`config.mk`:
```
export PLATFORM = ihp-sg13g2
export DESIGN_NAME = sram_access_controller_flat
export DESIGN_NICKNAME = d
export VERILOG_FILES = /design/src/rtl/sram_ctl_pkg.sv /design/src/rtl/sram_access_controller_if.sv /design/src/rtl/sram_arbiter.sv /design/src/rtl/sram_access_controller.sv /design/src/flat_wrapper.sv
export SDC_FILE = /design/constraint.sdc
export NUM_CORES = 1
export LEC_CHECK = 0
export BUFFER_PORTS_ARGS = -buffer_cell sg13g2_buf_1
export CAP_MARGIN = 15
export CORE_UTILIZATION = 59
export DETAILED_ROUTE_END_ITERATION = 10
export GPL_TIMING_DRIVEN = 0
export HOLD_SLACK_MARGIN = 0.05
export PLACE_DENSITY_LB_ADDON = 0.3
export RECOVER_POWER = 100
export REMOVE_ABC_BUFFERS = 1
export SLEW_MARGIN = 20
export SYNTH_ARGS = -nofsm -noshare
export SYNTH_HDL_FRONTEND = slang
export SYNTH_SLANG_ARGS = --single-unit
```
`constraint.sdc`:
```
create_clock -name CLOCK -period 5 [get_ports CLOCK]
set_clock_uncertainty 0.2 [all_clocks]
set_input_delay 0.5 -clock CLOCK [delete_from_list [all_inputs] [get_ports CLOCK]]
set_output_delay 0.5 -clock CLOCK [all_outputs]
set_load 0.02 [all_outputs]
```
`src/rtl/sram_ctl_pkg.sv`:
```
// rtl/sram_ctl_pkg.sv - shared constants for the SRAM access controller
//
// Purpose: FSM state encodings, arbitration mode codes and default
//          parameter values shared by the controller, its arbiter and benches.
// Ports:   none (package).
package sram_ctl_pkg;

  // FSM state encodings
  localparam logic [2:0] ST_IDLE   = 3'd0;
  localparam logic [2:0] ST_OEIA   = 3'd1;
  localparam logic [2:0] ST_WRITE  = 3'd2;
  localparam logic [2:0] ST_WREND  = 3'd3;
  localparam logic [2:0] ST_RDWAIT = 3'd4;
  localparam logic [2:0] ST_INC    = 3'd5;

  // Arbitration modes
  localparam int ARB_FIXED = 0;
  localparam int ARB_RR    = 1;

  // Parameter defaults
  localparam int DEF_ADDR_W   = 19;
  localparam int DEF_DATA_W   = 8;
  localparam int DEF_NCHAN    = 2;
  localparam int DEF_WR_SETUP = 1;
  localparam int DEF_WE_WIDTH = 1;
  localparam int DEF_RD_WAIT  = 2;

endpackage

```
`src/rtl/sram_access_controller_if.sv`:
```
// rtl/sram_access_controller_if.sv - requester-side bus of the SRAM access controller
//
// Purpose: bundles the per-channel request/acknowledge handshake.
// Signals: REQ/RNW/WDATA (requester -> controller), ACK/RDATA/RVALID
//          (controller -> requester). Channel i write data is
//          WDATA[i*DATA_W +: DATA_W].
// Modports: master = requester side, slave = controller side.
interface sram_access_controller_if #(
  parameter int NCHAN  = 2,
  parameter int DATA_W = 8
);
  logic [NCHAN-1:0]        REQ;
  logic [NCHAN-1:0]        RNW;
  logic [NCHAN*DATA_W-1:0] WDATA;
  logic [NCHAN-1:0]        ACK;
  logic [DATA_W-1:0]       RDATA;
  logic                    RVALID;

  modport master (output REQ, output RNW, output WDATA,
                  input  ACK, input  RDATA, input  RVALID);
  modport slave  (input  REQ, input  RNW, input  WDATA,
                  output ACK, output RDATA, output RVALID);
endinterface

```
`src/rtl/sram_arbiter.sv`:
```
// rtl/sram_arbiter.sv - NCHAN-way fixed-priority / round-robin arbiter
//
// Purpose: combinational one-hot grant among requesting channels.
// Ports:   clk, rst (sync active-high); req[NCHAN]; take (grant is consumed
//          this cycle, advances the round-robin pointer); grant[NCHAN]
//          one-hot; grant_idx binary index of grant; any (some req high).
module sram_arbiter
  import sram_ctl_pkg::*;
#(
  parameter int NCHAN    = DEF_NCHAN,
  parameter int ARB_MODE = ARB_FIXED,
  localparam int PW      = (NCHAN > 1) ? $clog2(NCHAN) : 1
) (
  input  logic             clk,
  input  logic             rst,
  input  logic [NCHAN-1:0] req,
  input  logic             take,
  output logic [NCHAN-1:0] grant,
  output logic [PW-1:0]    grant_idx,
  output logic             any
);

  // Last granted channel; reset so channel 0 is searched first.
  logic [PW-1:0] ptr;

  always_comb begin
    int          idx;
    logic [PW-1:0] sel;
    grant     = '0;
    grant_idx = '0;
    any       = 1'b0;
    idx       = 0;
    sel       = '0;
    for (int i = 0; i < NCHAN; i++) begin
      // Round-robin searches starting just after the last winner.
      idx = (ARB_MODE == ARB_RR) ? (int'(ptr) + 1 + i) % NCHAN : i;
      sel = PW'(idx);
      if (!any && req[sel]) begin
        any        = 1'b1;
        grant[sel] = 1'b1;
        grant_idx  = sel;
      end
    end
  end

  always_ff @(posedge clk) begin
    if (rst) begin
      ptr <= PW'(NCHAN - 1);
    end else if (take && any) begin
      ptr <= grant_idx;
    end
  end

endmodule

```
`src/rtl/sram_access_controller.sv`:
```
// rtl/sram_access_controller.sv - multi-channel asynchronous SRAM access controller
//
// Purpose: arbitrates NCHAN requesters onto one asynchronous SRAM with
//          programmable write setup / WE width / read wait, a shared
//          auto-incrementing address counter and EMPTY/FULL flags.
// Ports:   CLOCK, RESET (sync active-high); bus (requester handshake, slave);
//          ADDR_LOAD/ADDR_LOAD_VAL counter load; ADDR/EMPTY/FULL/BUSY status;
//          SRAM_A, SRAM_DQ_O, SRAM_DQ_I, SRAM_DQ_OE, SRAM_WE_n, SRAM_OE_n pins.
module sram_access_controller
  import sram_ctl_pkg::*;
#(
  parameter int ADDR_W   = DEF_ADDR_W,
  parameter int DATA_W   = DEF_DATA_W,
  parameter int NCHAN    = DEF_NCHAN,
  parameter int ARB_MODE = ARB_FIXED,
  parameter int WR_SETUP = DEF_WR_SETUP,
  parameter int WE_WIDTH = DEF_WE_WIDTH,
  parameter int RD_WAIT  = DEF_RD_WAIT
) (
  input  logic                   CLOCK,
  input  logic                   RESET,
  sram_access_controller_if.slave bus,
  input  logic                   ADDR_LOAD,
  input  logic [ADDR_W-1:0]      ADDR_LOAD_VAL,
  output logic [ADDR_W-1:0]      ADDR,
  output logic                   EMPTY,
  output logic                   FULL,
  output logic                   BUSY,
  output logic [ADDR_W-1:0]      SRAM_A,
  output logic [DATA_W-1:0]      SRAM_DQ_O,
  input  logic [DATA_W-1:0]      SRAM_DQ_I,
  output logic                   SRAM_DQ_OE,
  output logic                   SRAM_WE_n,
  output logic                   SRAM_OE_n
);

  localparam int PW = (NCHAN > 1) ? $clog2(NCHAN) : 1;

  logic [2:0]        state;
  logic [7:0]        cnt;
  logic [NCHAN-1:0]  cur_grant;
  logic              cur_rnw;
  logic [NCHAN-1:0]  ack_q;
  logic [DATA_W-1:0] rdata_q;
  logic              rvalid_q;
  logic              pend_load;
  logic [ADDR_W-1:0] pend_val;
  logic [ADDR_W-1:0] addr_q;
  logic              empty_q;
  logic              full_q;
  logic              busy_q;
  logic [DATA_W-1:0] dq_o_q;
  logic              dq_oe_q;
  logic              we_n_q;
  logic              oe_n_q;

  logic [NCHAN-1:0]  grant;
  logic [PW-1:0]     grant_idx;
  logic              any_req;
  logic              grant_ok;
  logic [DATA_W-1:0] wsel;

  // A load (direct or pending) in IDLE takes the cycle; no grant then.
  assign grant_ok = (state == ST_IDLE) && !ADDR_LOAD && !pend_load;

  sram_arbiter #(.NCHAN(NCHAN), .ARB_MODE(ARB_MODE)) u_arb (
    .clk       (CLOCK),
    .rst       (RESET),
    .req       (bus.REQ),
    .take      (grant_ok),
    .grant     (grant),
    .grant_idx (grant_idx),
    .any       (any_req)
  );

  always_comb begin
    wsel = '0;
    for (int i = 0; i < NCHAN; i++) begin
      if (grant_idx == PW'(i)) wsel = bus.WDATA[i*DATA_W +: DATA_W];
    end
  end

  // Address counter next value. Loads are honoured in IDLE and INC; a load
  // arriving in INC (or pending from earlier in the access) replaces the
  // increment. A full counter only advances on reads.
  logic              load_now;
  logic [ADDR_W-1:0] load_val;
  logic [ADDR_W-1:0] addr_nx;
  logic              full_nx;

  always_comb begin
    load_now = 1'b0;
    load_val = ADDR_LOAD_VAL;
    addr_nx  = addr_q;
    full_nx  = full_q;
    if (state == ST_IDLE || state == ST_INC) begin
      if (ADDR_LOAD) begin
        load_now = 1'b1;
      end else if (pend_load) begin
        load_now = 1'b1;
        load_val = pend_val;
      end
    end
    if (load_now) begin
      addr_nx = load_val;
      full_nx = 1'b0;
    end else if (state == ST_INC) begin
      if (cur_rnw) begin
        addr_nx = addr_q + 1'b1;
      end else if (!full_q) begin
        addr_nx = addr_q + 1'b1;
        full_nx = &addr_q;
      end
    end
  end

  always_ff @(posedge CLOCK) begin
    if (RESET) begin
      state     <= ST_IDLE;
      cnt       <= '0;
      cur_grant <= '0;
      cur_rnw   <= 1'b0;
      ack_q     <= '0;
      rdata_q   <= '0;
      rvalid_q  <= 1'b0;
      pend_load <= 1'b0;
      pend_val  <= '0;
      addr_q    <= '0;
      empty_q   <= 1'b1;
      full_q    <= 1'b0;
      busy_q    <= 1'b0;
      dq_o_q    <= '0;
      dq_oe_q   <= 1'b0;
      we_n_q    <= 1'b1;
      oe_n_q    <= 1'b0;
    end else begin
      ack_q    <= '0;
      rvalid_q <= 1'b0;
      addr_q   <= addr_nx;
      empty_q  <= (addr_nx == '0);
      full_q   <= full_nx;

      if (load_now) begin
        pend_load <= 1'b0;
      end else if (ADDR_LOAD) begin
        pend_load <= 1'b1;
        pend_val  <= ADDR_LOAD_VAL;
      end

      case (state)
        ST_IDLE: begin
          if (grant_ok && any_req) begin
            cur_grant <= grant;
            cur_rnw   <= bus.RNW[grant_idx];
            busy_q    <= 1'b1;
            if (bus.RNW[grant_idx]) begin
              state  <= ST_RDWAIT;
              cnt    <= 8'(RD_WAIT - 1);
              oe_n_q <= 1'b0;
            end else begin
              state   <= ST_OEIA;
              cnt     <= 8'(WR_SETUP - 1);
              dq_o_q  <= wsel;
              oe_n_q  <= 1'b1;
              dq_oe_q <= 1'b1;
            end
          end
        end
        ST_OEIA: begin
          if (cnt == 8'd0) begin
            state  <= ST_WRITE;
            cnt    <= 8'(WE_WIDTH - 1);
            we_n_q <= full_q;  // full: sequence runs, but no strobe
          end else begin
            cnt <= cnt - 8'd1;
          end
        end
        ST_WRITE: begin
          if (cnt == 8'd0) begin
            state  <= ST_WREND;
            we_n_q <= 1'b1;
          end else begin
            cnt <= cnt - 8'd1;
          end
        end
        ST_WREND: begin
          state   <= ST_INC;
          ack_q   <= cur_grant;
          oe_n_q  <= 1'b0;
          dq_oe_q <= 1'b0;
        end
        ST_RDWAIT: begin
          if (cnt == 8'd0) begin
            state    <= ST_INC;
            rdata_q  <= SRAM_DQ_I;
            ack_q    <= cur_grant;
            rvalid_q <= 1'b1;
          end else begin
            cnt <= cnt - 8'd1;
          end
        end
        ST_INC: begin
          state  <= ST_IDLE;
          busy_q <= 1'b0;
        end
        default: begin
          state <= ST_IDLE;
        end
      endcase
    end
  end

  assign bus.ACK    = ack_q;
  assign bus.RDATA  = rdata_q;
  assign bus.RVALID = rvalid_q;
  assign ADDR       = addr_q;
  assign EMPTY      = empty_q;
  assign FULL       = full_q;
  assign BUSY       = busy_q;
  assign SRAM_A     = addr_q;
  assign SRAM_DQ_O  = dq_o_q;
  assign SRAM_DQ_OE = dq_oe_q;
  assign SRAM_WE_n  = we_n_q;
  assign SRAM_OE_n  = oe_n_q;

endmodule

```
`src/flat_wrapper.sv`:
```
// flat-port wrapper written by rule: the top's interface ports become plain ports
module sram_access_controller_flat import sram_ctl_pkg::*;
#(
  parameter int ADDR_W   = DEF_ADDR_W,
  parameter int DATA_W   = DEF_DATA_W,
  parameter int NCHAN    = DEF_NCHAN,
  parameter int ARB_MODE = ARB_FIXED,
  parameter int WR_SETUP = DEF_WR_SETUP,
  parameter int WE_WIDTH = DEF_WE_WIDTH,
  parameter int RD_WAIT  = DEF_RD_WAIT
)
  (CLOCK, RESET, ADDR_LOAD, ADDR_LOAD_VAL, ADDR, EMPTY, FULL, BUSY, SRAM_A, SRAM_DQ_O, SRAM_DQ_I, SRAM_DQ_OE, SRAM_WE_n, SRAM_OE_n, bus_REQ, bus_RNW, bus_WDATA, bus_ACK, bus_RDATA, bus_RVALID);
  sram_access_controller_if #(.NCHAN(NCHAN), .DATA_W(DATA_W)) bus_i ();
  input  logic CLOCK;
  input  logic RESET;
  input  logic ADDR_LOAD;
  input  logic [ADDR_W-1:0] ADDR_LOAD_VAL;
  output logic [ADDR_W-1:0] ADDR;
  output logic EMPTY;
  output logic FULL;
  output logic BUSY;
  output logic [ADDR_W-1:0] SRAM_A;
  output logic [DATA_W-1:0] SRAM_DQ_O;
  input  logic [DATA_W-1:0] SRAM_DQ_I;
  output logic SRAM_DQ_OE;
  output logic SRAM_WE_n;
  output logic SRAM_OE_n;
  input wire logic [$bits(bus_i.REQ)-1:0] bus_REQ;
  input wire logic [$bits(bus_i.RNW)-1:0] bus_RNW;
  input wire logic [$bits(bus_i.WDATA)-1:0] bus_WDATA;
  output wire logic [$bits(bus_i.ACK)-1:0] bus_ACK;
  output wire logic [$bits(bus_i.RDATA)-1:0] bus_RDATA;
  output wire logic [$bits(bus_i.RVALID)-1:0] bus_RVALID;
  assign bus_i.REQ = bus_REQ;
  assign bus_i.RNW = bus_RNW;
  assign bus_i.WDATA = bus_WDATA;
  assign bus_ACK = bus_i.ACK;
  assign bus_RDATA = bus_i.RDATA;
  assign bus_RVALID = bus_i.RVALID;
  sram_access_controller #(.ADDR_W(ADDR_W), .DATA_W(DATA_W), .NCHAN(NCHAN), .ARB_MODE(ARB_MODE), .WR_SETUP(WR_SETUP), .WE_WIDTH(WE_WIDTH), .RD_WAIT(RD_WAIT)) u_core (.CLOCK(CLOCK), .RESET(RESET), .bus(bus_i), .ADDR_LOAD(ADDR_LOAD), .ADDR_LOAD_VAL(ADDR_LOAD_VAL), .ADDR(ADDR), .EMPTY(EMPTY), .FULL(FULL), .BUSY(BUSY), .SRAM_A(SRAM_A), .SRAM_DQ_O(SRAM_DQ_O), .SRAM_DQ_I(SRAM_DQ_I), .SRAM_DQ_OE(SRAM_DQ_OE), .SRAM_WE_n(SRAM_WE_n), .SRAM_OE_n(SRAM_OE_n));
endmodule
```
* Word level (Yosys, flattened, before mapping)
Cells that the tools add are included.
** Storage, ports and cells
- Register bits after elaboration :: 78
- Input bits :: 50
- Logic and storage cells :: 107
** Cells by class
- Equal/unequal tests :: 11
- Reductions and logical operators :: 30
- Bitwise operators :: 4
- Mux-type cells :: 42
- $lt $le $gt $ge :: 1
- Add/subtract/negate cells :: 2
** Operators with widths (number)
- 2-to-1 mux 19 bit :: 7
- 2-to-1 mux 8 bit :: 4
- case mux 8 bit (3 select lines) :: 1
- adder 19 x 1 -> 19 bit, second input constant :: 1
- logical NOT 19 bit :: 1
- AND reduction 19 bit :: 1
- 2-to-1 mux 1 bit :: 18
- 2-to-1 mux 3 bit :: 5
- case mux 3 bit (5 select lines) :: 1
- AND reduction 2 bit :: 6
- AND reduction 3 bit :: 4
- logical NOT 8 bit :: 1
- case mux 1 bit (2 select lines) :: 4
- subtractor 8 x 1 -> 8 bit, second input constant :: 1
- equality test 3 x 2 -> 1 bit, second input constant :: 2
- equality test 3 bit, second input constant :: 2
- inequality test 2 x 1 -> 1 bit, second input constant :: 3
- inequality test 2 bit, second input constant :: 3
- nonzero test 2 bit :: 3
- OR reduction 2 bit :: 3
- logical AND 1 bit :: 4
- inverter 1 bit :: 4
- case mux 2 bit (2 select lines) :: 1
- AND reduction 4 bit :: 1
- 7 further kinds :: 9

* Depth between registers and ports, before layout
Gate-level depths: netlist of run 1.
- Depth after elaboration :: 9
- Mapped depth :: 11
- Depth with buffers taken out :: 7

* Hierarchy
From an unflattened synthesis of run 1, not the netlist that was laid out.
** Unflattened totals
- Cell total of the unflattened synthesis :: 535
- Area, all modules :: 8108.0 um^2
** By module, submodules not included
- sram_access_controller :: instances 1, cells each 531, area an instance 8075.3 um^2
- sram_arbiter :: instances 1, cells each 4, area an instance 32.7 um^2

* Least setup slack after synthesis of run 1
OpenSTA, ideal clock, no wires.
- Path type :: input to register
- Start :: input port ADDR_LOAD
- End :: register u_core.empty_q (netlist: u_core.EMPTY)
- Buffers on the path :: 2
- Arrival time :: 1.487 ns
- Slack :: 3.196 ns
- Stages on the path :: 9
- Path through :: buf_2 -> nand2b_1 -> buf_1 -> a21oi_1 -> nand2b_1 -> a22oi_1 -> nand3_1 -> nor4_2 -> a21o_1
** Between the ends
- Cells in the longest elaborated chain, start to end :: 4
- Elaborated cells on any way between the ends :: 6
- Those cells by class :: 5 x mux; 1 x reduce/logical
** Ends and longest elaborated chain
- from (decl) :: line flat_wrapper.sv:16 : input logic ADDR_LOAD;
- 2-to-1 mux 19 bit or 2-to-1 mux 1 bit (tied branches) :: line sram_access_controller.sv:97 : if (ADDR_LOAD) begin
- 2-to-1 mux 19 bit or 2-to-1 mux 1 bit (tied branches) :: line sram_access_controller.sv:96 : if (state == ST_IDLE || state == ST_INC) begin
- 2-to-1 mux 19 bit * :: line sram_access_controller.sv:104 : if (load_now) begin
- logical NOT 19 bit * :: line sram_access_controller.sv:140 : empty_q <= (addr_nx == '0);
- to (signal assigned) :: line sram_access_controller.sv:140
- to (decl) :: line sram_access_controller.sv:49 : logic empty_q;
Mark *: on every way between the ends. The rest lies on a longest branch, timed or not.
A chain may end at the register's enable or synchronous reset.

* Final worst setup path of run 1
- Start :: register u_core.state[1]
- End :: register u_core.empty_q (netlist: u_core.EMPTY)
** Between the ends
- Cells in the longest elaborated chain, start to end :: 5
- Elaborated cells on any way between the ends :: 8
- Those cells by class :: 1 x eq/ne; 4 x mux; 3 x reduce/logical
** Ends and longest elaborated chain
- from (decl) :: line sram_access_controller.sv:39 : logic [2:0] state;
- from (signal assigned) :: line sram_access_controller.sv:119 : state <= ST_IDLE;
- from (signal assigned) :: line sram_access_controller.sv:157 : state <= ST_RDWAIT;
- from (signal assigned) :: line sram_access_controller.sv:161 : state <= ST_OEIA;
- equality test 3 bit or logical NOT 3 bit (tied branches) :: line sram_access_controller.sv:96, sram_access_controller.sv:107
- logical OR 1 bit :: line sram_access_controller.sv:96
- 2-to-1 mux 19 bit or 2-to-1 mux 1 bit (tied branches) :: line sram_access_controller.sv:96
- 2-to-1 mux 19 bit * :: line sram_access_controller.sv:104
- logical NOT 19 bit * :: line sram_access_controller.sv:140
Marked as above.

==> results of run 1 <==
-- logic make-up after synthesis --
family | share of synthesized area, %
AO/OA/AOI/OAI | 11.89
XOR/XNOR | 2.719
buffers and inverters | 6.730
flip-flops | 47.72
multiplexers | 2.946
other | 0.09064
AND/OR/NAND/NOR | 27.90
-- placed cells by master (no fill, tap or decap), types with 6 or more instances in the layout --
cell type	netlist	layout
sg13g2_a21oi_1	47	47
sg13g2_a221oi_1	12	12
sg13g2_a22oi_1	8	8
sg13g2_and2_1	16	16
sg13g2_buf_1	46	155
sg13g2_buf_8	2	16
sg13g2_dfrbpq_1	78	78
sg13g2_inv_1	11	13
sg13g2_mux2_1	13	13
sg13g2_nand2_1	85	85
sg13g2_nand2b_1	13	13
sg13g2_nand3_1	12	12
sg13g2_nand4_1	6	6
sg13g2_nor2_1	52	53
sg13g2_nor2b_1	8	8
sg13g2_nor3_1	23	24
sg13g2_nor4_1	12	15
sg13g2_o21ai_1	22	22
sg13g2_or2_1	11	11
sg13g2_tiehi	1	78
sg13g2_xnor2_1	7	7
sg13g2_xor2_1	8	8
-- power breakdown --
group	internal [uW]	switching [uW]
combinational	203	372
clock	242	161
sequential	1010	62.0
total	1450	595
-- final cells by class --
class | instances | area, um^2 | area share [%]
flip-flops and latches | 78 | 3821 | 39.92
multi-input cells | 379 | 3596 | 37.57
repair buffers | 155 | 1125 | 11.75
tie cells | 78 | 566.1 | 5.915
clock buffers | 17 | 391.9 | 4.095
inverters | 11 | 59.88 | 0.6256
clock inverters | 2 | 10.89 | 0.1137
-- sequential cells by signal (all words and copies together), names as in the netlist --
| register | cells |
|---|---|
| u_core.ADDR | 19 |
| u_core.pend_val | 19 |
| u_core.SRAM_DQ_O | 8 |
| u_core.bus.RDATA | 8 |
| u_core.cnt | 8 |
| u_core.state | 3 |
| u_core.bus.ACK | 2 |
| u_core.cur_grant | 2 |
| u_core.BUSY | 1 |
| u_core.EMPTY | 1 |
| u_core.FULL | 1 |
| u_core.SRAM_DQ_OE | 1 |
| u_core.SRAM_OE_n | 1 |
| u_core.SRAM_WE_n | 1 |
| u_core.bus.RVALID | 1 |
| u_core.cur_rnw | 1 |
| u_core.pend_load | 1 |
-- through the flow --
stage / setup WS [ns] / power [uW] / std cells / cell area, um^2 / utilization [%]
after floorplan: 2.933 / 1446 / 546 / 8087 / -
after global placement: 2.139 / 1604 / 658 / 8900 / 67.56
after detailed placement: 2.368 / 1656 / 701 / 9212 / 69.93
after CTS: 2.639 / 2061 / 720 / 9615 / 72.99
after global routing: 2.287 / 2160 / 720 / 9571 / 72.66
final: 2.541 / 2050 / 720 / 9571 / 72.66
-- metal layers --
metal	wire length, um	vias up
Metal5	20	-
Metal4	751	3
Metal3	6519	119
Metal2	9463	1791
Metal1	-	2156
-- critical path, delay by kind of cell, from the launching register on --
| family | cells | cell delay, ns |
|---|---|---|
| and+or+nand+nor | 5 | 1.27 |
| AOI/OAI and AO/OA | 2 | 0.34 |
| buffers and inverters | 2 | 0.33 |
| DFF | 1 | 0.20 |
-- path summary, 6_finish.rpt --
path                                                        from                           end  slack [ns]  cells past startpoint
worst max-delay path                u_core.state[1]$_SDFFE_PP0P_       u_core.EMPTY$_SDFF_PP1_        2.54                      9
worst min-delay path            u_core.cur_grant[1]$_SDFFE_PP0P_  u_core.bus.ACK[1]$_SDFF_PP0_        0.08                      1
worst max register to register      u_core.state[1]$_SDFFE_PP0P_       u_core.EMPTY$_SDFF_PP1_        2.54                      9
worst min register to register  u_core.cur_grant[1]$_SDFFE_PP0P_  u_core.bus.ACK[1]$_SDFF_PP0_        0.08                      1
==> results.txt, run 1 <==
The initial utilization of the core area, before any placement, comes to 60.79%. The number of max-fanout violations in the final report was 1. The most frequent cell after synthesis was sg13g2_nand2_1. The via density per instance works out to 5.651.

The run gives 0 as the number of well-tap cells placed. The tools report the number of hold buffers added after CTS as 0. In this run the static leakage power is 0.2643 uW.

Counting distinct cell types in the post-synthesis netlist gives 34. TritonCTS built the clock tree. The tools report the number of antenna violations at the first check in global routing as 0.

Data arrives at the worst endpoint at 2.47 ns. For this run, the top clock speed supported by timing is 0.4066 GHz. Sequential cells were found to cover 47.72% of the synthesized design area. The routability congestion estimate from global placement came out at 0.5105.

During placement, the flow inserted port buffers numbering 112. The library cell contributing the largest single delay on the critical path was sg13g2_nor4_1. Setup repair after global routing left no endpoint under its margin.

The logs give 0 for the number of antenna diodes and 0.02295 mm^2 for the die footprint. For the source-to-sink clock delay at the later pin of the worst-skew pair, the log shows 0.33 ns. The data required time of the worst path came out at 5.01 ns.

The worst setup path is captured at a flop. The final setup violation count was 0; the worst hold slack after final layout was 0.07812 ns. Summed over all nets, the half-perimeter wirelength after detailed placement is 13480 um. The run gives 264 as the violation count after the first detailed-route iteration.

Ranked by instance count, the synthesized netlist is headed by sg13g2_nand2_1 (85), sg13g2_dfrbpq_1 (78), sg13g2_nor2_1 (52). The first detailed-routing pass ran for 5 iterations. In this run the post-CTS setup repair buffer count came out at 0. In this run the most used layer during global routing was Metal2. The mean instance size in the synthesized netlist is 15.22 um^2. For the Metal2 usage in global routing, the log shows 28.06%. Traced cell by cell, the critical path runs through buf_1 -> nand3b_1 -> buf_1 -> nor4_1 -> a221oi_1 -> nor3_1 -> nand2_1 -> nor4_1 -> a21o_1.

Post-route clock period utilization: 49.19%. The final reports fail on fanout limit. In this run the worst path has a maximum fanout of 8. The critical path is of the reg -> reg type.

The clock drives 78 sinks. For the overall via count from detail_route, the log shows 4069. The run gives 526 as the count of mapped cells out of synthesis. The startpoint kind of the worst setup timing path is a flop. The floorplan has 30 rows. The area of the mapped netlist is 0.008007 mm^2.

Sorting the synthesized cells by area gives the leading types as sg13g2_dfrbpq_1 (48%), sg13g2_nand2_1 (7.7%), sg13g2_a21oi_1 (5.3%), sg13g2_nor2_1 (4.7%), sg13g2_buf_1 (4.2%). For the first-pass GRT wire length, the log shows 26760 um. The flow ran to the end, but the final reports show violations. The core region is 0.01317 mm^2. The register clock-pin slew on the reported worst setup and hold paths was 0.03 ns; the pin count of the biggest net entering global routing was 17. The run gives 4 as the CTS H-tree depth.

The worst hold path belongs to the class reg -> reg. The average wire length per cell after detail routing came out at 23.27 um. The final wirelength was 16750 um. Global routing finished with a remaining overflow of 0.

The power per cell area is 214.2 mW/mm^2. Subtracting the final worst setup slack from the clock period gives 2.459 ns. The Metal3 demand-to-capacity share in global routing was 13.79%. Among all flip-flop cells after synthesis, the most frequent one is sg13g2_dfrbpq_1. The worst pin sits at a relative slew slack of 71.98%. The width of the chip was 151.5 um; the number of maximum-capacitance violations was 0. The biggest area contributor in the post-synthesis netlist is sg13g2_dfrbpq_1. The area fraction of the dominant cell type after synthesis was 47.72%.

Cells with a size suffix above 1 make up 2.639% of the layout. Clock tree synthesis inserted a total of 17 buffers. Compared with the post-synthesis result, the final layout area differs by 19.53%. In the global route stage, Metal4 resource usage came out at 0.2760%. After clock tree synthesis, the repair step resized 0 gates. The tree is rooted in a sg13g2_buf_4. Across the VDD grid, the largest voltage drop is 2046 uV. Counting flops and latches in the post-synthesis netlist gives 78. The logs give 0 for the count of unresolved DRC violations after routing and 1 for the number of warning messages in the yosys log. The layout filler cell count was 650. At the pin with the least slew margin, the transition time is 0.7026 ns.

The total number of nets in the final design is 770, and the biggest cell delay along the critical path is 0.61 ns. Setup total negative slack on the finished layout was measured at 0 ns. The tools report the number of global-route vias before repair as 4034. In this run the remaining antenna-violating nets after routing total 0.

Global routing used 10.07% of the available tracks across all layers. The final count of hold timing violations was 0; the deepest clock path buffer count was 2. Max-slew violation count: 0. The floorplan step set the die height to 151.5 um. The tools report the top-level I/O count as 113.
Power figures use the tool's default switching activity.
==> run 2: changes to the inputs <==
--- a/config.mk
+++ b/config.mk
@@ -5,9 +5,10 @@
 export SDC_FILE = /design/constraint.sdc
 export NUM_CORES = 1
 export LEC_CHECK = 0
+export ABC_AREA = 1
 export BUFFER_PORTS_ARGS = -buffer_cell sg13g2_buf_1
 export CAP_MARGIN = 15
-export CORE_UTILIZATION = 59
+export CORE_UTILIZATION = 55
 export DETAILED_ROUTE_END_ITERATION = 10
 export GPL_TIMING_DRIVEN = 0
 export HOLD_SLACK_MARGIN = 0.05
==> constraint.sdc (replaced) <==
create_clock -name CLOCK -period 2.32 [get_ports CLOCK]
set_clock_uncertainty 0.2 [all_clocks]
set_input_delay 0.232 -clock CLOCK [delete_from_list [all_inputs] [get_ports CLOCK]]
set_output_delay 0.232 -clock CLOCK [all_outputs]
set_load 0.02 [all_outputs]
==> run 2 against run 1 <==
- the flow still finishes with violations (fanout limit)
- worst hold slack worse by 0.0013 ns
- setup slack lost 2.5 ns
- clock power up 120%
- wire length is 8.2% higher
==> results.txt, run 2 <==
The run finished, with violations left. The final reports fail on fanout limit. Combined area of the multi-input logic cells: 0.003153 mm^2. Routability congestion estimate from global placement: 0.5395. Kind of end point of the critical path: a flop.

For the count of placed standard cells including taps, the log shows 726. For this run, the leading register cell type out of synthesis is sg13g2_dfrbpq_1. After detailed routing, the average wire length per cell comes to 22.44 um. For this run the aggregate overflow at the end of global routing stands at 0. The root buffer cell is sg13g2_buf_4. Startpoint of the most critical hold path: u_core.cur_grant[1]$_SDFFE_PP0P_.

In this run the deepest clock path goes through 2 buffers. The run gives 606 as the layout filler cell count. In this run the critical register-to-register path is launched from u_core.state[2]$_SDFFE_PP0P_.

The run gives 1 as the number of warning messages in the yosys log. The source-to-sink clock delay at the later pin of the worst-skew pair is 0.33 ns, and the mean instance size in the synthesized netlist is 14.08 um^2. Transition time of the tightest slew-check pin: 0.3241 ns. In this run, CTS created clock tree buffers numbering 17. The endpoint of the worst-slack reg-to-reg timing path is u_core.cnt[4]$_SDFFE_PP0P_. The clock power share came out at 18.2%. CTS built an H-tree with a depth of 4. The tools report the switching power as 1479 uW. Walking the worst path, the cells encountered are dlygate4sd3_1 -> buf_1 -> buf_1 -> nor2b_1 -> nand2_1 -> buf_2 -> nor2_1 -> nor3_1 -> a21oi_1 -> nand2_1 -> nor2_2 -> nand2_1 -> nor2_2 -> nand2_1 -> nor2_1 -> nor2b_2 -> nand2_2 -> nand2_2.

The tool flagged a number of max-cap violations equal to 0. The run gives 4326 as the number of global-route vias before repair. Startpoint kind of the worst setup timing path: an input pin. In the post-synthesis netlist, the cell with the most instances is sg13g2_a21oi_1. For hold timing, the worst endpoint is u_core.bus.ACK[1]$_SDFF_PP0_. The detail route stage leaves a number of antenna-violating nets equal to 0. The tools report the final count of hold timing violations as 0. STA puts the critical path data arrival time at 2.24 ns. The cell leakage power is 0.2519 uW, and the number of cell rows is 30. The commonest non-fill, non-tap cell in the layout was sg13g2_buf_1.

The completed layout was analyzed and its total power is 4834 uW. The number of max-fanout violations in the final report was 1; the internal power component was 3355 uW. Setup repair after global routing could not meet its margin everywhere.

The area of the mapped netlist was 0.007702 mm^2. The synthesized design spends more area on one cell type than any other, namely sg13g2_dfrbpq_1. Biggest cell delay along the critical path: 0.36 ns. The worst hold path was traced through 2 stages. The maximum VDD drop is 6499 uV. Entering global routing, the biggest net connects 17 pins. The worst register-to-register path has a depth of 17. The wire-length estimate of the detail-placed layout is 13310 um. For this design the ratio of total power to cell area is 469.2 mW/mm^2. Across the whole layout, storage elements account for 0.003823 mm^2.

The post-synthesis cell type count was 29. In this run switching power makes up 30.60% of total power. The violation count after the first detailed-route iteration was 419.

For the number of well-tap cells placed, the log shows 0. In this run the biggest area consumer among cell types represents 49.61% of the synthesized area. Leaving out fill and tap cells, the most frequent cells in the layout are sg13g2_buf_1 (157), sg13g2_a21oi_1 (85), sg13g2_tiehi (78), sg13g2_dfrbpq_1 (77), sg13g2_inv_1 (64). The tools report the worst relative slew slack as 87.07%. Setup violations remaining at the end of the flow were counted as 0.

TritonCTS built the clock tree. For the share of the yosys chip area belonging to registers, the log shows 49.61%. The run gives 0.4477 GHz as the maximum achievable frequency. For this run, the total global-route usage over all layers was measured as 10.51%. The floorplan die height came out at 153.3 um. The number of sinks driven by the clock tree is 78.

The number of antenna violations at the first check in global routing is 0. The cell that appears most often on the critical path is sg13g2_nand2_1. The register clock-pin slew on the reported worst setup and hold paths was 0.03 ns.

The initial utilization of the core area, before any placement, comes to 57.76%. Across all register-to-register paths, the minimum setup slack is 0.11 ns. Subtracting the final worst setup slack from the clock period gives 2.234 ns. Dividing the detail-routed via count by the number of cells gives 5.527. In this run the tool buffered the top-level ports with 112 buffer cells.

The tools report the worst hold slack after final layout as 0.07685 ns. Cells with a size suffix above 1 make up 6.807% of the layout. The startpoint-to-endpoint class of the critical path was in -> reg. The die is 153.3 um wide.

For this design, the slowest cell found on the critical path is sg13g2_dlygate4sd3_1. At the placement stage, the worst setup path has a slack of -0.4451 ns. In this run, the combinational gates consume 31.9% of the power. The minimum setup slack in the final design was 0.08615 ns; the number of antenna diodes was 0.

The run gives 28200 um as the first-pass GRT wire length. By area the synthesized netlist is led by sg13g2_dfrbpq_1 (50%), sg13g2_a21oi_1 (10%), sg13g2_o21ai_1 (7.4%), sg13g2_nand2_1 (5.2%), sg13g2_nor2_1 (5.2%). Sequential cells burn 49.9% of the power.

In this run the worst path has a maximum fanout of 8. In the finished design, the share of the clock period the worst path needs comes to 96.29%. The floorplan step defined a die boundary enclosing 0.02351 mm^2. The total core area came out at 0.01334 mm^2. Data on the critical path is required at its endpoint by 2.33 ns.

The net count of the finished layout is 858. The final wirelength came out at 18130 um. For this run, the number of standard cells in the final layout without fillers is 808.

The commonest cells after synthesis are sg13g2_a21oi_1 (85), sg13g2_dfrbpq_1 (78), sg13g2_inv_1 (64). For this run, design rule violations remaining after detail routing come to 0. In this run, synthesis produced a sequential element count of 78. Compared with the post-synthesis result, the final layout area differs by 33.78%. Worst hold-check path type: reg -> reg. The number of iterations in the first detailed-routing pass was 4. The logs give 547 for the count of mapped cells out of synthesis and 4466 for the overall via count from detail_route.

The tools report the max-slew violation count as 0. The top-level I/O count is 113.
run 2: cell count changes after synthesis, sizes merged, moves of 7 or more:
| cell | delta |
|---|---|
| mux2 | -13 |
| or2 | -11 |
| a21oi | +38 |
| buf | -12 |
| a221oi | -9 |
| o21ai | +41 |
| xnor2 | -7 |
| nor2b | +8 |
| and2 | -14 |
| nor2 | +8 |
| inv | +56 |
| xor2 | -8 |
| nor4 | -13 |
| nand2 | -25 |
run 2: critical path: cells and delay by family:
family / cells / cell delay [ns]
simple gates: 13 / 1.12
compound gates: 1 / 0.11
buf+inv: 4 / 0.78
run 2: power by group through the flow:
stage	registers [uW]	logic [uW]	clock network (uW)
finish	2410	1540	878
global route	2440	1710	949
CTS	2410	1450	889
detailed placement	2430	1340	0
global placement	2420	1250	0
floorplan	2550	761	0
run 2: area by class of cell:
type,count,area share [%]
sequential,78,37.10
multi-input combinational,356,30.60
timing repair buffer,210,19.26
tie,78,5.494
clock buffer,17,3.803
inverter,67,3.627
clock inverter,2,0.1057
run 2: metrics by stage:
step	util (%)	area, um^2	setup TNS, ns
floorplan	-	7893	0
global placement	65.28	8705	-0.5451
detailed placement	67.18	8960	-0.4451
CTS	76.48	10200	0
global route	77.27	10300	-0.1583
finish	77.27	10300	0
run 2: cells by family (layout without fill, tap and decap cells):
group	Yosys count	after routing	synth area share, %
and+or+nand+nor	201	201	22.07
AOI/OAI and AO/OA	155	155	18.63
buffers and inverters	112	296	9.588
DFF	78	78	49.61
other	1	78	0.09423
run 2: repair_timing:
action,4_1_cts,5_1_grt
hold endpoints to repair,53,0
endpoints found under the setup margin,1,12
gates resized for setup,8,13
hold buffers,46,0
setup buffers,8,9
gates cloned,0,0
pin swaps,1,6
run 2: worst max-delay path by stage:
stage | startpoint | slack (ns) | cells past startpoint | end
after CTS | u_core.state[0]$_SDFFE_PP0P_ | 0.02 | 18 | u_core.cnt[6]$_SDFFE_PP0P_
final | ADDR_LOAD | 0.09 | 18 | u_core.EMPTY$_SDFF_PP1_
after floorplan | u_core.state[2]$_SDFFE_PP0P_ | 0.22 | 15 | u_core.EMPTY$_SDFF_PP1_
after global routing | u_core.state[2]$_SDFFE_PP0P_ | -0.07 | 18 | u_core.cnt[6]$_SDFFE_PP0P_
after detailed placement | u_core.state[0]$_SDFFE_PP0P_ | -0.45 | 20 | u_core.EMPTY$_SDFF_PP1_
after global placement | u_core.state[0]$_SDFFE_PP0P_ | -0.55 | 16 | u_core.EMPTY$_SDFF_PP1_
run 2: layer usage:
| metal | track usage, % | routed length, um |
|---|---|---|
| Metal2 | 28.58 | 9539 |
| Metal3 | 14.59 | 7232 |
| Metal4 | 0.6601 | 1347 |
| Metal5 | 0 | 11 |
==> run 3: changes to the inputs <==
--- a/config.mk
+++ b/config.mk
@@ -8,6 +8,7 @@
 export ABC_AREA = 1
 export BUFFER_PORTS_ARGS = -buffer_cell sg13g2_buf_1
 export CAP_MARGIN = 15
+export CORE_ASPECT_RATIO = 0.75
 export CORE_UTILIZATION = 55
 export DETAILED_ROUTE_END_ITERATION = 10
 export GPL_TIMING_DRIVEN = 0
==> run 3 against run 2 <==
- the run still ends with fanout limit unresolved
- cell area is 0.86% lower
- combinational power is 5% lower
- global-route usage is 0.19 points lower
- critical endpoint unchanged
- highest routed layer unchanged
==> results.txt, run 3 (synthesis results as in run 2) <==
The clock net in this run drives a total of 78 sinks. Counting the buffers created by CTS gives 17. Leaving out fill and tap cells, the most frequent cells in the layout are sg13g2_buf_1 (153), sg13g2_a21oi_1 (85), sg13g2_dfrbpq_1 (78), sg13g2_tiehi (78), sg13g2_inv_1 (66).

The worst reg-to-reg path cell count was 19; the maximum VDD drop was 14340 uV. For the worst-skew pair, the clock arrives at the later sink with an insertion delay of 0.33 ns. In this run the tightest slew margin relative to its limit is 88.13%. The analysis attributes to net switching a power of 1457 uW. The pin count of the biggest net entering global routing is 17. STA classifies the critical path startpoint as a flop.

Registers are responsible for 50.8% of the overall power. For the CTS H-tree depth, the log shows 4. After detailed routing, the number of remaining DRC violations is 0.

The max-slew violation count came out at 0. The first detailed-routing pass took 4 iterations. For this run, the total global-route usage over all layers was measured as 10.32%.

The startpoint of the most critical hold path was u_core.cur_grant[0]$_SDFFE_PP0P_. The cell area after layout came out at 0.01022 mm^2. The first global-routing pass estimated 28140 um of wire.

In the detailed route, the total length drawn on Metal4 is 903 um. The startpoint identified for the worst register-to-register timing path is u_core.state[2]$_SDFFE_PP0P_. Traced cell by cell, the critical path runs through inv_1 -> nand3_1 -> nand2_2 -> nand2b_2 -> buf_4 -> inv_2 -> buf_4 -> buf_4 -> nand3_1 -> nand3_1 -> nand2_1 -> nor2_1 -> nand2_1 -> nor2_1 -> nand2_1 -> nor2_1 -> nor2b_2 -> nand2_2 -> nand2_2.

The number of antenna diodes is 0. Family with the most delay on the worst path: simple AND/OR/NAND/NOR gates. The checks that failed: fanout limit. The HPWL after detailed placement was 13670 um; the data required time of the worst path was 2.33 ns. The endpoint identified for the worst register-to-register timing path is u_core.EMPTY$_SDFF_PP1_.

The count of nets left with antenna violations once routing finished came out at 0. Setup violations remaining at the end of the flow were counted as 0. TritonCTS built the clock tree. Cells with a size suffix above 1 make up 5.618% of the layout. After clock tree synthesis, the clock-pin slew on the worst setup and hold paths is 0.03 ns.

The logs give 4380 for the number of global-route vias before repair and 113 for the top-level I/O count. Internal power comes to 3306 uW. The layout-stage area growth over the synthesis result was 32.63%. The maximum fanout encountered on the critical timing path was 8. The worst setup path is captured at a flop.

The logs give 0.2598 uW for the cell leakage power and 0 for the number of well-tap cells placed. The final layout contains 851 nets. The average wire length per cell after detail routing is 22.82 um, and the remaining global-route overflow is 0. The tool flagged a number of max-cap violations equal to 0.

The flow ran to the end, but the final reports show violations. The die is 137.5 um tall. On the worst path, the slowest cell contributes a delay of 0.22 ns. The width of the chip was 171.6 um; the clock power share was 18.6%.

In this run the cell area measured after placement is 0.008974 mm^2. The startpoint-to-endpoint class of the critical path was reg -> reg. For this configuration, the core starts out at a cell density of 57.49%.

In the final routing, the length of wire on Metal2 measures 9765 um. For the worst endpoint data arrival time, the log shows 2.19 ns. The run gives 0 as the final count of hold timing violations. The switching part of the total works out to 30.58%. The die footprint was 0.02360 mm^2.

The clock passes through at most 2 buffers. The final critical path time including I/O delays and setup came out at 2.174 ns. In this run the standard cell core region covers 0.01340 mm^2.

Root buffer cell: sg13g2_buf_4. The worst hold path terminates at u_core.bus.ACK[0]$_SDFF_PP0_. Derived from the worst setup path, the maximum achievable clock frequency is 0.4600 GHz. The worst hold path belongs to the class reg -> reg. The depth of the worst hold-timing path is 2, and the transition time of the tightest slew-check pin is 0.2977 ns. The library cell contributing the largest single delay on the critical path is sg13g2_dfrbpq_1. The register-to-register path setup slack is 0.15 ns. The floorplan has 26 rows.

Post-route clock period utilization: 93.71%. The commonest non-fill, non-tap cell in the layout was sg13g2_buf_1. The congestion estimate from routability-driven global placement came to 0.5306.

Via density per instance: 5.548. For this block, the initial DRC count from the detailed router was 383. The number of antenna violations at the first check in global routing is 0, and the count of buffers inserted at the top-level ports is 112. For this design the ratio of total power to cell area is 466.3 mW/mm^2.

The overall via count from detail_route was 4444. For the number of max-fanout violations in the final report, the log shows 1. The run gives 30.7% as the part of the power in combinational logic.

The routed length on Metal3 came out at 7596 um. The number of buffers and inverters on the critical path is 5. The tools report the worst setup path startpoint as u_core.state[2]$_SDFFE_PP0P_. The fraction of the core area covered by cells at the end of the flow came out at 76.25%.

For the final wirelength, the log shows 18280 um.
[run 3: cell types whose count changed in the layout (fill, tap and decap cells not counted), moves of 2 or more]
cell | before | now
sg13g2_buf_1 | 157 | 153
sg13g2_nor2_1 | 52 | 56
sg13g2_nor2_2 | 9 | 5
sg13g2_buf_2 | 3 | 1
sg13g2_inv_1 | 64 | 66
sg13g2_inv_2 | 5 | 3
[run 3: final cells by class]
cell class,count,area (um^2)
clock buffers,17,391.9
multi-input cells,356,3141
repair buffers,203,1914
clock inverters,2,10.89
inverters,67,370.1
fillers,608,3182
flip-flops and latches,78,3821
tie cells,78,566.1
[run 3: how the worst max path moves through the flow]
stage                              end  slack, ns  cells past startpoint
2_1_floorplan  u_core.EMPTY$_SDFF_PP1_       0.22                     15
3_3_place_gp   u_core.EMPTY$_SDFF_PP1_      -0.59                     15
3_5_place_dp   u_core.EMPTY$_SDFF_PP1_      -0.35                     18
4_1_cts        u_core.EMPTY$_SDFF_PP1_       0.03                     19
5_1_grt        u_core.EMPTY$_SDFF_PP1_    -0.0001                     19
6_report       u_core.EMPTY$_SDFF_PP1_       0.15                     19
[run 3: power by group through the flow]
| stage | Sequential (uW) | Clock [uW] | Combinational (uW) |
|---|---|---|---|
| finish | 2420 | 885 | 1460 |
| floorplan | 2550 | 0 | 761 |
| global route | 2450 | 942 | 1620 |
| CTS | 2420 | 894 | 1410 |
| global placement | 2420 | 0 | 1250 |
| detailed placement | 2440 | 0 | 1340 |
[run 3: what timing repair did]
item | CTS | global route
setup buffers | 2 | 6
hold endpoints to repair | 55 | 0
pin swaps | 2 | 3
resized for setup | 4 | 4
hold buffers | 46 | 0
setup endpoints to repair | 1 | 1
[run 3: per-layer routing]
metal	vias to the layer above	share of wire, %	track usage, %
Metal5	-	0.055	0
Metal3	183	42	15.65
Metal2	1992	53	26.39
Metal1	2267	-	-
Metal4	2	4.9	0.2421
[run 3: worst reg2reg max path, stage delays in order, from the launching register on]
cell	delay [ns]
sg13g2_dfrbpq_1	0.22
sg13g2_inv_1	0.07
sg13g2_nand3_1	0.13
sg13g2_nand2_2	0.10
sg13g2_nand2b_2	0.09
sg13g2_buf_4	0.12
sg13g2_inv_2	0.06
sg13g2_buf_4	0.12
sg13g2_buf_4	0.12
sg13g2_nand3_1	0.10
sg13g2_nand3_1	0.07
sg13g2_nand2_1	0.06
sg13g2_nor2_1	0.11
sg13g2_nand2_1	0.09
sg13g2_nor2_1	0.09
sg13g2_nand2_1	0.07
sg13g2_nor2_1	0.06
sg13g2_nor2b_2	0.11
sg13g2_nand2_2	0.05
sg13g2_nand2_2	0.03
[run 3: per-stage QoR]
step / hold slack, ns / power [uW] / instances / setup slack (ns) / TNS, ns
after floorplan: 0.05532 / 3307 / 579 / 0.2182 / 0
after global placement: 0.06210 / 3668 / 691 / -0.5907 / -0.5907
after detailed placement: 0.07059 / 3778 / 728 / -0.3520 / -0.3520
after CTS: 0.08267 / 4723 / 795 / 0.02750 / 0
after global routing: 0.09742 / 5010 / 801 / -0.0001326 / -0.0001326
final: 0.07988 / 4763 / 801 / 0.1460 / 0
